===== src/rtl/mod_147_5.sv =====
// 100BASE-T1S-style PCS receive decoder: 5B symbol stream -> MII nibbles.
// Tracks SYNC/SSD framing, delays data two strobes, flags errors on RX_ER.
//
// Ports:
//   clk             PCS clock, rising edge
//   pcs_reset       synchronous active-high reset
//   link_control    0 = ENABLE, 1 = DISABLE (acts as reset)
//   rx_sym[4:0]     received 5B symbol, valid when rx_std = 1
//   rx_std          one-clock symbol strobe
//   RXDn[3:0]       decoded nibble (0000 when RX_DV = 0, except false carrier)
//   RX_DV           receive data valid
//   RX_ER           receive error
//   mod_147_5_state current state encoding
module mod_147_5 (
   input  logic       clk,
   input  logic       pcs_reset,
   input  logic       link_control,
   input  logic [4:0] rx_sym,
   input  logic       rx_std,
   output logic [3:0] RXDn,
   output logic       RX_DV,
   output logic       RX_ER,
   output logic [3:0] mod_147_5_state
);

   localparam logic [4:0] SYM_SYNC    = 5'b11000;
   localparam logic [4:0] SYM_SSD     = 5'b10001;
   localparam logic [4:0] SYM_ESD     = 5'b01101;
   localparam logic [4:0] SYM_ESDOK   = 5'b00111;
   localparam logic [4:0] SYM_SILENCE = 5'b00000;

   typedef enum logic [3:0] {
      WAIT_SYNC = 4'd0,
      SYNCING   = 4'd1,
      WAIT_SSD  = 4'd2,
      SSD2      = 4'd3,
      DATA      = 4'd4,
      ESD_WAIT  = 4'd5,
      BAD_SSD   = 4'd6
   } state_e;

   typedef struct packed {
      logic [3:0] nib;
      logic       vld;
      logic       err;
   } pent_t;

   localparam pent_t PENT_EMPTY = '{nib: 4'h0, vld: 1'b0, err: 1'b0};

   state_e     state_q, state_d;
   pent_t      p0_q, p0_d;
   pent_t      p1_q, p1_d;
   logic [3:0] rxd_q, rxd_d;
   logic       dv_q, dv_d;
   logic       er_q, er_d;

   logic [3:0] dec_nib;
   logic       dec_ok;
   pent_t      new_ent;

   always_comb begin
      dec_nib = 4'h0;
      dec_ok  = 1'b1;
      case (rx_sym)
         5'b11110: dec_nib = 4'h0;
         5'b01001: dec_nib = 4'h1;
         5'b10100: dec_nib = 4'h2;
         5'b10101: dec_nib = 4'h3;
         5'b01010: dec_nib = 4'h4;
         5'b01011: dec_nib = 4'h5;
         5'b01110: dec_nib = 4'h6;
         5'b01111: dec_nib = 4'h7;
         5'b10010: dec_nib = 4'h8;
         5'b10011: dec_nib = 4'h9;
         5'b10110: dec_nib = 4'hA;
         5'b10111: dec_nib = 4'hB;
         5'b11010: dec_nib = 4'hC;
         5'b11011: dec_nib = 4'hD;
         5'b11100: dec_nib = 4'hE;
         5'b11101: dec_nib = 4'hF;
         default:  dec_ok  = 1'b0;
      endcase
   end

   // Invalid codes still occupy a nibble slot, as 0000 tagged with err.
   always_comb begin
      new_ent     = PENT_EMPTY;
      new_ent.nib = dec_ok ? dec_nib : 4'h0;
      new_ent.vld = 1'b1;
      new_ent.err = ~dec_ok;
   end

   always_comb begin
      state_d = state_q;
      p0_d    = p0_q;
      p1_d    = p1_q;
      rxd_d   = rxd_q;
      dv_d    = dv_q;
      er_d    = er_q;
      if (rx_std) begin
         rxd_d = 4'h0;
         dv_d  = 1'b0;
         er_d  = 1'b0;
         unique case (state_q)
            WAIT_SYNC: begin
               if (rx_sym == SYM_SYNC) state_d = SYNCING;
            end
            SYNCING: begin
               state_d = (rx_sym == SYM_SYNC) ? WAIT_SSD : WAIT_SYNC;
            end
            WAIT_SSD: begin
               if (rx_sym == SYM_SSD) begin
                  state_d = SSD2;
               end else if (rx_sym != SYM_SYNC) begin
                  state_d = BAD_SSD;
                  er_d    = 1'b1;
                  rxd_d   = 4'hE;
               end
            end
            SSD2: begin
               if (rx_sym == SYM_SSD) begin
                  state_d = DATA;
               end else begin
                  state_d = BAD_SSD;
                  er_d    = 1'b1;
                  rxd_d   = 4'hE;
               end
            end
            DATA: begin
               if (rx_sym == SYM_SILENCE) begin
                  // Abort: the oldest nibble leaves flagged, the rest is dropped.
                  dv_d    = p1_q.vld;
                  er_d    = p1_q.vld;
                  rxd_d   = p1_q.vld ? p1_q.nib : 4'h0;
                  p0_d    = PENT_EMPTY;
                  p1_d    = PENT_EMPTY;
                  state_d = WAIT_SYNC;
               end else begin
                  dv_d  = p1_q.vld;
                  er_d  = p1_q.err;
                  rxd_d = p1_q.vld ? p1_q.nib : 4'h0;
                  p1_d  = p0_q;
                  if (rx_sym == SYM_ESD) begin
                     p0_d    = PENT_EMPTY;
                     state_d = ESD_WAIT;
                  end else begin
                     p0_d = new_ent;
                  end
               end
            end
            ESD_WAIT: begin
               // Last nibble carries the ESD status; empty frames stay silent.
               dv_d    = p1_q.vld;
               er_d    = p1_q.vld & (p1_q.err | (rx_sym != SYM_ESDOK));
               rxd_d   = p1_q.vld ? p1_q.nib : 4'h0;
               p0_d    = PENT_EMPTY;
               p1_d    = PENT_EMPTY;
               state_d = WAIT_SYNC;
            end
            BAD_SSD: begin
               state_d = WAIT_SYNC;
            end
            default: begin
               state_d = WAIT_SYNC;
               p0_d    = PENT_EMPTY;
               p1_d    = PENT_EMPTY;
            end
         endcase
      end
   end

   always_ff @(posedge clk) begin
      if (pcs_reset || link_control) begin
         state_q <= WAIT_SYNC;
         p0_q    <= PENT_EMPTY;
         p1_q    <= PENT_EMPTY;
         rxd_q   <= 4'h0;
         dv_q    <= 1'b0;
         er_q    <= 1'b0;
      end else begin
         state_q <= state_d;
         p0_q    <= p0_d;
         p1_q    <= p1_d;
         rxd_q   <= rxd_d;
         dv_q    <= dv_d;
         er_q    <= er_d;
      end
   end

   assign RXDn            = rxd_q;
   assign RX_DV           = dv_q;
   assign RX_ER           = er_q;
   assign mod_147_5_state = state_q;

endmodule

===== config.mk =====
export PLATFORM = ihp-sg13g2
export DESIGN_NAME = mod_147_5
export DESIGN_NICKNAME = d
export VERILOG_FILES = /design/src/rtl/mod_147_5.sv
export SDC_FILE = /design/constraint.sdc
export NUM_CORES = 1
export LEC_CHECK = 0
export ABC_AREA = 0
export BUFFER_PORTS_ARGS = -buffer_cell sg13g2_buf_2
export CORE_UTILIZATION = 51
export DETAILED_ROUTE_END_ITERATION = 8
export PLACE_DENSITY = 0.76
export RECOVER_POWER = 100
export SYNTH_ARGS = -nofsm -noshare
export SYNTH_HDL_FRONTEND = slang
export SYNTH_SLANG_ARGS = --single-unit

===== constraint.sdc =====
create_clock -name clk -period 1.2 [get_ports clk]
set_input_delay 0.24 -clock clk [delete_from_list [all_inputs] [get_ports clk]]
set_output_delay 0.24 -clock clk [all_outputs]
set_load 0.02 [all_outputs]

# After elaboration in Yosys (flattened, before gate mapping)
# Cells that the tools add are included.
classes:
  n_bitwise: 4
  muxes: 27
  n_eq_ne: 30
  n_reduce_logical: 8
op_table:
  columns: ["op", "n"]
  rows:
  - ["$eq A5 B5 Y1 const B", 13]
  - ["$pmux W4 S15", 1]
  - ["$mux W4", 10]
  - ["$eq A5 B4 Y1 const B", 6]
  - ["$pmux W6 S2", 2]
  - ["$pmux W4 S5", 1]
  - ["$mux W6", 3]
  - ["$reduce_or A16 Y1", 1]
  - ["$eq A4 B3 Y1 const B", 3]
  - ["$pmux W4 S3", 1]
  - ["$eq A4 B2 Y1 const B", 2]
  - ["$mux W1", 6]
  - ["$ne A3 B3 Y1 const B", 2]
  - ["$logic_not A5 Y1", 1]
  - ["$ne A5 B3 Y1 const B", 1]
  - ["$ne A5 B5 Y1 const B", 1]
  - ["$reduce_or A5 Y1", 1]
  - ["$eq A4 B1 Y1 const B", 1]
  - ["$logic_not A4 Y1", 1]
  - ["$mux W2", 2]
  - ["$pmux W1 S4", 1]
  - ["$reduce_and A4 Y1", 1]
  - ["$ne A2 B2 Y1 const B", 1]
  - ["$not A1 Y1", 2]
  - ["5 further kinds", 5]
word_totals:
  reg_bits: 22
  out_inout_bits: 10
  word_cells: 79

# Depth between registers and ports, before layout
# Gate-level depths: netlist of the first run.
logic_depth:
  depth_word: 7
  ltp_mapped: 7
  mapped_depth_nobuf: 5

# Worst setup path before layout of the first run
# Ideal clock, no wire load.
synth_path:
  kind: "input port to flip-flop"
  from: "input rx_sym[0]"
  to: "register state_q[0], in the netlist mod_147_5_state[0]"
  required_time_ns: 1.074
  t_arrival_ns: 0.994
  path_slack_ns: 0.080
  stages: 6
  path_buffers: 1
  path_cell_list: "buf_8 > or3_1 > or2_1 > a221oi_1 > nand4_1 > a21oi_1"
synth_between:
  elab_chain_len: 3
  word_cells_on_any_way: 12
  cone_classes: "eq/ne (7); mux (3); reduce/logical (2)"
synth_rtl:
  columns: ["element", "line", "text"]
  rows:
  - ["start, declared", "18", "input logic [4:0] rx_sym,"]
  - ["$eq A5 B5 Y1 (tied with other cells)", "112", "if (rx_sym == SYM_SSD) begin"]
  - ["$mux W4 (tied with other cells)", "112", null]
  - ["$pmux W4 S5 / $reduce_and A4 Y1 (equally long branches)", null, null]
  - ["end signal, assigned", "181", "state_q <= state_d;"]
  - ["end, declared", "50", "state_e state_q, state_d;"]
# Several ways; a longest one is shown, not always the timed one.
# A chain may end at the register's enable or synchronous reset.

# Final worst setup path of the first run
layout_path:
  from: "input rx_sym[2]"
  to: "register state_q[2], in the netlist mod_147_5_state[2]"
# The elaborated chain is that of the path after synthesis.

==> results of run 1 <==
[final timing paths]
kind | to | cells after the start | slack (ns) | from
setup / recovery | mod_147_5_state[2]$_SDFFE_PP0P_ | 6 | 0.15 | rx_sym[2]
hold / removal | mod_147_5_state[1]$_SDFFE_PP0P_ | 3 | 0.29 | rx_std
setup reg to reg | mod_147_5_state[0]$_SDFFE_PP0P_ | 5 | 0.16 | mod_147_5_state[1]$_SDFFE_PP0P_
hold reg to reg | p1_q[4]$_SDFFE_PP0P_ | 2 | 0.30 | p0_q[4]$_SDFFE_PP0P_
[sequential cells by signal, indices dropped and copies added, names as in the netlist]
register / flops
RX_ER: 1
p1_q: 6
RXDn: 4
RX_DV: 1
mod_147_5_state: 3
p0_q: 6
[placed cells by master (no fill, tap or decap), types with 5 or more instances in the layout]
cell,instances
inv_1,9
a21oi_1,13
dfrbpq_1,21
tiehi,21
nor2_1,16
a22oi_1,12
o21ai_1,6
nand2_1,15
buf_1,30
buf_2,13
a221oi_1,5
nand3_1,9
[logic make-up (layout without fill, tap and decap cells)]
logic type	after synthesis	count (layout)
buffers and inverters	21	52
other	2	22
XOR/XNOR	4	4
AO/OA/AOI/OAI	36	36
flip-flops	21	21
multiplexers	1	1
AND/OR/NAND/NOR	70	70
[per-stage QoR]
stage	power, W	setup TNS [ns]	std cells	setup slack (ns)
2_1_floorplan	0.001016	0	175	0.08036
3_3_place_gp	0.001037	0	198	0.009736
3_5_place_dp	0.001040	-0.001321	198	-0.001321
4_1_cts	0.001273	0	206	0.09735
5_1_grt	0.001309	0	206	0.04734
6_report	0.001265	0	206	0.1455
[where the power goes]
part           total (W)  switching (W)  internal [W]
combinational  0.0000821      0.0000539     0.0000281
sequential      0.000940    0.000000686      0.000940
clock           0.000243       0.000152     0.0000908
[tightest hold or removal path, stage by stage]
cell and delay, ns:
buf_2 0.10, nand3_1 0.05, a21oi_1 0.06
[area by class of cell]
cell class	count	share of cell area [%]
Clock inverter	3	0.6160
Multi-Input combinational cell	111	40.66
Timing Repair Buffer	38	10.95
Sequential cell	21	38.81
Inverter	6	1.232
Tie cell	22	6.023
Clock buffer	5	1.711
[Yosys cell counts (all sizes together) (2+ instances only)]
cell    instances  area share, %
or2             4            1.6
a221oi          5            3.2
nand4           4            1.9
inv             6            1.4
nor2           16            5.1
nand2          15            4.8
a21oi          13            5.2
o21ai           6            2.4
nor4            3            1.4
nor3            4            1.6
dfrbpq         21             45
buf            15            5.7
a22oi          12            5.7
and3            4            2.2
and2            4            1.6
nor2b           2           0.80
xnor2           4            2.6
nand2b          3            1.2
nand3           9            3.6
[layer usage]
metal / up-vias / global-route usage, %
Metal3: 48 / 8.530
Metal4: 2 / 0.3758
Metal1: 638 / -
Metal5: - / 0
Metal2: 510 / 14.80
[timing repair]
action / CTS / global route
setup endpoints to repair: 0 / 3
resized for setup: 0 / 1
endpoints found under the hold margin: 0 / 0
==> metrics.yaml, run 1 <==
port_buffers: 17
ctsHoldBuffers: 0
crit_slowest_cell: "nor3_1"
clk_latency_ns: 0.20
critPathKind: "primary input to flip-flop"
grt_pass1_wl_mm: 6.739
synthToLayoutAreaGrowth_pct: 16.60
synth_compound_area_share_pct: 16.50
first_pass_iters: 4
maxSlewViolCount: 0
drc: 0
num_antenna_cells: 0
wl_metal2_mm: 2.061
setup_viol: 0
cp_top_family: "simple AND/OR/NAND/NOR gates"
cts_tree: "done"
nFillCells: 241
synth_comb_area_leader: "simple AND/OR/NAND/NOR gates"
cp-start-kind: "primary input"
root_buffer: "buf_2"
status: "finished clean"
cp_num_buf_inv: 1
max-cap-violations: 0
grt-ovfl-total: 0
totalWireLength_mm: 3.964
finalWeightedCongestion: 0.4801
dr_total_vias: 1198
rsz0062_at_grt: "false"
synth_ff_type: "dfrbpq_1"
cp_max_fo: 8
drive_above_1_share_pct: 6.796
cp.required_ns: 1.26
cp-end-kind: "flip-flop"
crit_path_cell_trace: "buf_1 -> or2_1 -> nor3_1 -> nand2b_1 -> a221oi_1 -> a221oi_1"
worstMarginPinSlew_ns: 0.2742
synth_seq_cells: 21
period_minus_slack_ns: 1.054
cpPeakStageDelay_ns: 0.24
hold_slack_ns: 0.2862
taps: 0
cts-htree-levels: 2
vdd_drop_max_v: 0.001962
dieWidth_um: 101.8
synthSimpleGateAreaFrac_pct: 27.06
cts_buffer_depth: 2
antenna_found_initial: 0
core_area_um2: 4257
num_rows: 17
relSlewSlack_pct: 89.06
postCtsSetupBuffers: 0
fin_skew_ns: 0.007139
die_h_um: 101.8
p_per_area_nw_per_um2: 477.3
cts_sinks: 21
syn-instance-count: 155
post-route-period-util_pct: 87.87
top_layer: "Metal5"
post_drt_wl_per_cell_um: 19.24
ys_warn_count: 1
drv_fanout: 0
p_leak_nw: 105.6
wl_metal3_mm: 1.675
final_area_um2: 2651
track_usage_pct: 5.693
num_io_pins: 19
synth_area_um2: 2273
crit_top_cell: "a221oi_1"
crit_arrival_ns: 1.12
multi_input_area_um2: 1078
grt_pass1_vias: 1191
cts-buffers-inserted: 5
hold_viol: 0
synth-xor-area-share_pct: 2.554
final_util_pct: 62.28
fin_nets: 214
ys_seq_area_share_pct: 45.26
dr_wl_metal4_um: 215
start_util_pct: 53.41
regArea_um2: 1029
grt_max_degree: 9
drt_iter0_drc: 43
min_path_type: "primary input to flip-flop"
clk_pin_slew_worst_paths_ns: 0.06
drtAntennaViolNets: 0
vias_per_cell: 5.816
dieArea_um2: 10360
syn_avg_cell_area_um2: 14.67
dpl.hpwl_mm: 3.220
clock.fmax_mhz: 948.4
placed_cell_area_um2: 2596
synth_mux_area_share_pct: 0.7982
ys_types: 26
Power figures use the tool's default switching activity.
==> run 2: changes to the inputs <==
--- a/config.mk
+++ b/config.mk
@@ -9,7 +9,7 @@
 export BUFFER_PORTS_ARGS = -buffer_cell sg13g2_buf_2
 export CORE_UTILIZATION = 51
 export DETAILED_ROUTE_END_ITERATION = 8
-export PLACE_DENSITY = 0.76
+export PLACE_DENSITY = 0.74
 export RECOVER_POWER = 100
 export SYNTH_ARGS = -nofsm -noshare
 export SYNTH_HDL_FRONTEND = slang
==> run 2 against run 1 <==
- clock skew down 0.0048 ns
- clock power down 2%
- final cell count down 0.49%
- critical endpoint is now mod_147_5_state[0]$_SDFFE_PP0P_
- largest power group unchanged
==> metrics.yaml, run 2 (synthesis gave the netlist of run 1 again) <==
final_cell_mix: "26 x buf_1, 21 x tiehi, 20 x dfrbpq_1"
final_area_um2: 2640
taps: 0
crit_path_start: "mod_147_5_state[2]$_SDFFE_PP0P_"
endpoint: "mod_147_5_state[0]$_SDFFE_PP0P_"
postCtsSetupBuffers: 0
cts-buffers-inserted: 5
p_leak_nw: 108.5
hp-start: "rx_sym[2]"
grt_max_degree: 9
cp-end-kind: "flip-flop"
cts-htree-levels: 2
critPathKind: "flip-flop to flip-flop"
clk_latency_ns: 0.19
clock.fmax_mhz: 938.5
die_h_um: 101.8
r2r-end: "mod_147_5_state[0]$_SDFFE_PP0P_"
setup_viol: 0
hold_slack_ns: 0.2778
cp.required_ns: 1.27
min_path_type: "primary input to flip-flop"
start_util_pct: 53.41
nFillCells: 240
antenna_found_initial: 0
num_io_pins: 19
rsz0062_at_grt: "false"
grt_pass1_wl_mm: 6.314
drtAntennaViolNets: 0
cts_sinks: 21
tns_ns: 0
vdd_drop_max_v: 0.003848
wl_metal3_mm: 1.652
grt-ovfl-total: 0
rr_worst_depth: 5
finalWeightedCongestion: 0.4726
drt_iter0_drc: 43
drc: 0
first_pass_iters: 4
vias_per_cell: 5.610
fin_nets: 213
num_rows: 17
drv_fanout: 0
post_drt_wl_per_cell_um: 18.50
status: "finished clean"
place_inst: 197
core_area_um2: 4257
root_buffer: "buf_2"
dr_total_vias: 1150
fin_skew_ns: 0.002332
clk_pin_slew_worst_paths_ns: 0.06
dr_wl_metal4_um: 73
wl_metal2_mm: 2.066
maxSlewViolCount: 0
cp_max_fo: 8
dieArea_um2: 10360
cts_buffer_depth: 2
period_minus_slack_ns: 1.066
drive_above_1_share_pct: 8.293
grt_pass1_vias: 1120
hold_viol: 0
post-route-period-util_pct: 88.79
max-cap-violations: 0
relSlewSlack_pct: 90.47
mostFrequentLayoutCell: "buf_1"
dieWidth_um: 101.8
cts_tree: "done"
cp-start-kind: "flip-flop"
fin_cells: 205
track_usage_pct: 5.354
placed_cell_area_um2: 2591
p_total_w: 0.001261
dpl.hpwl_mm: 3.053
crit_arrival_ns: 1.14
port_buffers: 17
worstMarginPinSlew_ns: 0.2389
r2r_start: "mod_147_5_state[2]$_SDFFE_PP0P_"
p_per_area_nw_per_um2: 477.6
synthToLayoutAreaGrowth_pct: 16.12
num_antenna_cells: 0
reg2reg_slack_ns: 0.13
totalWireLength_mm: 3.792
[run 2: changes by cell type in the layout (fill, tap and decap cells not counted), sizes merged]
cell and change:
buf -1
[run 2: final cells by class]
class,instances,area [um2],area share [%]
Multi-Input combinational cell,111,1067,40.41
Sequential cell,21,1031,39.04
Timing Repair Buffer,37,288.5,10.93
Tie cell,22,159.7,6.048
Clock buffer,5,45.36,1.718
Inverter,6,32.66,1.237
Clock inverter,3,16.33,0.6186
[run 2: worst min path at each step]
stage | endpoint | cells after the start
finish | p0_q[3]$_SDFFE_PP0P_ | 3
global route | mod_147_5_state[1]$_SDFFE_PP0P_ | 3
CTS | p0_q[3]$_SDFFE_PP0P_ | 3
detailed placement | p0_q[2]$_SDFFE_PP0P_ | 2
global placement | p0_q[2]$_SDFFE_PP0P_ | 2
floorplan | p0_q[2]$_SDFFE_PP0P_ | 2
[run 2: worst max-delay path, stage by stage, from the launching register on]
cell	delay, ns
dfrbpq_1	0.25
buf_2	0.13
and2_1	0.11
a221oi_1	0.22
nand4_1	0.14
a21oi_1	0.09
[run 2: power by group]
group / internal [W] / switching [W]
clock network: 0.0000907 / 0.000147
logic: 0.0000281 / 0.0000542
registers: 0.000940 / 0.000000706
total: 0.00106 / 0.000202
[run 2: layer usage]
layer | part of all wire, % | vias up | track usage (%)
Metal1 | - | 634 | -
Metal2 | 54 | 490 | 14.14
Metal3 | 44 | 26 | 8.119
Metal4 | 1.9 | 0 | 0
Metal5 | 0 | - | 0
[run 2: through the flow]
stage	setup WS, ns	util (%)
4_1_cts	0.09987	62.32
3_3_place_gp	0.01244	60.87
6_report	0.1345	62.02
2_1_floorplan	0.08036	-
5_1_grt	0.04103	62.02
3_5_place_dp	0.01719	60.87
[run 2: what timing repair did]
item | in CTS | in global routing
hold buffers | 0 | 0
setup endpoints to repair | 0 | 1
gates resized for setup | 0 | 1
endpoints found under the hold margin | 0 | 0
==> run 3: changes to the inputs <==
--- a/config.mk
+++ b/config.mk
@@ -9,7 +9,7 @@
 export BUFFER_PORTS_ARGS = -buffer_cell sg13g2_buf_2
 export CORE_UTILIZATION = 51
 export DETAILED_ROUTE_END_ITERATION = 8
-export PLACE_DENSITY = 0.74
+export PLACE_DENSITY = 0.73
 export RECOVER_POWER = 100
 export SYNTH_ARGS = -nofsm -noshare
 export SYNTH_HDL_FRONTEND = slang
==> run 3 against run 2 <==
- combinational power down 0.6%
- first-iteration DRC count shrank 4.7%
- global-route usage rose by 0.33 points
- clock skew decreased by 0.00069 ns
- count of clock-buffer cells in the layout stayed put
- sequential share of layout area is 0.55 points lower
- setup slack worse by 0.0085 ns
- via count is 0.35% lower
- final area rose by 1.2%
- highest routed layer unchanged
- non-clock buffer count grew 4
- sequential cell count stayed put
==> metrics.yaml, run 3 (synthesis gave the netlist of run 1 again) <==
status: "finished clean"
vias_per_cell: 5.483
clk_latency_ns: 0.19
num_rows: 17
vdd_drop_max_v: 0.003694
r2r-end: "mod_147_5_state[0]$_SDFFE_PP0P_"
dr_wl_metal4_um: 91
cts-buffers-inserted: 5
core_area_um2: 4257
rr_worst_depth: 5
num_antenna_cells: 0
cp-start-kind: "flip-flop"
endpoint: "mod_147_5_state[0]$_SDFFE_PP0P_"
synthToLayoutAreaGrowth_pct: 17.56
root_buffer: "buf_2"
max-cap-violations: 0
crit_arrival_ns: 1.15
start_util_pct: 53.41
tns_ns: 0
cp.required_ns: 1.27
min_path_type: "primary input to flip-flop"
totalWireLength_mm: 3.952
cts-htree-levels: 2
p_per_area_nw_per_um2: 472.9
drt_iter0_drc: 41
reg2reg_slack_ns: 0.13
relSlewSlack_pct: 91.01
rsz0062_at_grt: "false"
nFillCells: 243
grt-ovfl-total: 0
final_cell_mix: "33 x buf_1, 21 x dfrbpq_1, 21 x tiehi"
mostFrequentLayoutCell: "buf_1"
cp_max_fo: 8
finalWeightedCongestion: 0.4664
port_buffers: 17
maxSlewViolCount: 0
critPathKind: "flip-flop to flip-flop"
p_int_w: 0.001059
clock.fmax_mhz: 931.1
grt_pass1_wl_mm: 6.847
cts_sinks: 21
antenna_found_initial: 0
hold_viol: 0
post_drt_wl_per_cell_um: 18.91
dpl.hpwl_mm: 3.143
place_inst: 199
track_usage_pct: 5.683
p_clk_share_pct: 19.1
dieWidth_um: 101.8
period_minus_slack_ns: 1.074
sequentialPowerShare_pct: 74.4
power_switching_w: 0.0002050
num_io_pins: 19
dr_total_vias: 1146
dp_slack_ns: 0.0002611
taps: 0
cp-end-kind: "flip-flop"
p_leak_nw: 104.4
first_pass_iters: 4
fin_skew_ns: 0.001640
comb_power_share_pct: 6.5
post-route-period-util_pct: 89.50
clk_pin_slew_worst_paths_ns: 0.06
power_switching_share_pct: 16.22
drive_above_1_share_pct: 6.699
r2r_start: "mod_147_5_state[0]$_SDFFE_PP0P_"
drv_fanout: 0
grt_pass1_vias: 1183
dieArea_um2: 10360
cts_tree: "done"
setup_viol: 0
fin_cells: 209
drc: 0
fin_nets: 217
grt_max_degree: 9
wl_metal3_mm: 1.659
wl_metal2_mm: 2.201
cts_buffer_depth: 2
setup_ws_ns: 0.1260
crit_path_start: "mod_147_5_state[0]$_SDFFE_PP0P_"
worstMarginPinSlew_ns: 0.2255
drtAntennaViolNets: 0
die_h_um: 101.8
## run 3: cell count changes in the layout (fill, tap and decap cells not counted), sizes merged
cell,delta
buf,+4
## run 3: how the worst min path moves through the flow
stage | from | endpoint | slack (ns) | cells after the start
after detailed placement | RX_DV$_SDFFE_PP0P_ | RX_DV$_SDFFE_PP0P_ | 0.29 | 2
after floorplan | p0_q[2]$_SDFFE_PP0P_ | p0_q[2]$_SDFFE_PP0P_ | 0.27 | 2
after global placement | p0_q[2]$_SDFFE_PP0P_ | p0_q[2]$_SDFFE_PP0P_ | 0.29 | 2
final | rx_sym[2] | p0_q[3]$_SDFFE_PP0P_ | 0.28 | 3
after CTS | rx_std | mod_147_5_state[1]$_SDFFE_PP0P_ | 0.27 | 3
after global routing | rx_sym[2] | p0_q[3]$_SDFFE_PP0P_ | 0.27 | 3
## run 3: layout make-up
| class | instances | area (um2) | share of cell area [%] |
|---|---|---|---|
| clock buffers | 5 | 45.36 | 1.697 |
| clock inverters | 3 | 16.33 | 0.6110 |
| inverters | 6 | 32.66 | 1.222 |
| multi-input cells | 111 | 1078 | 40.33 |
| flip-flops and latches | 21 | 1029 | 38.49 |
| tie cells | 22 | 159.7 | 5.974 |
| repair buffers | 41 | 312.1 | 11.68 |
## run 3: repair_timing
item / 4_1_cts / 5_1_grt
setup buffers: 0 / 2
setup endpoints to repair: 0 / 3
resized for setup: 0 / 1
hold buffers: 0 / 0
## run 3: power groups by stage
stage	clock network, W	logic, W	registers (W)
2_1_floorplan	0	0.0000574	0.000959
3_3_place_gp	0	0.0000782	0.000959
6_report	0.000241	0.0000818	0.000941
3_5_place_dp	0	0.0000797	0.000959
4_1_cts	0.000250	0.0000801	0.000940
5_1_grt	0.000274	0.0000919	0.000938
## run 3: routing by layer
metal | vias up | part of all wire (%) | global-route usage (%)
Metal1 | 644 | - | -
Metal2 | 480 | 56 | 15.17
Metal3 | 22 | 42 | 8.496
Metal4 | 0 | 2.3 | 0
Metal5 | - | 0 | 0
## run 3: critical path, stage by stage, from the launching register on
cell      delay [ns]
dfrbpq_1        0.27
nor2_1          0.09
and2_1          0.12
a221oi_1        0.24
nand4_1         0.15
a21oi_1         0.09
## run 3: per-stage QoR
stage | power (W) | utilization (%) | hold WS [ns] | area (um2)
2_1_floorplan | 0.001016 | - | 0.2736 | 2419
3_3_place_gp | 0.001037 | 61.13 | 0.2860 | 2602
3_5_place_dp | 0.001038 | 61.13 | 0.2947 | 2602
4_1_cts | 0.001270 | 62.57 | 0.2724 | 2664
5_1_grt | 0.001303 | 62.79 | 0.2749 | 2673
6_report | 0.001264 | 62.79 | 0.2767 | 2673
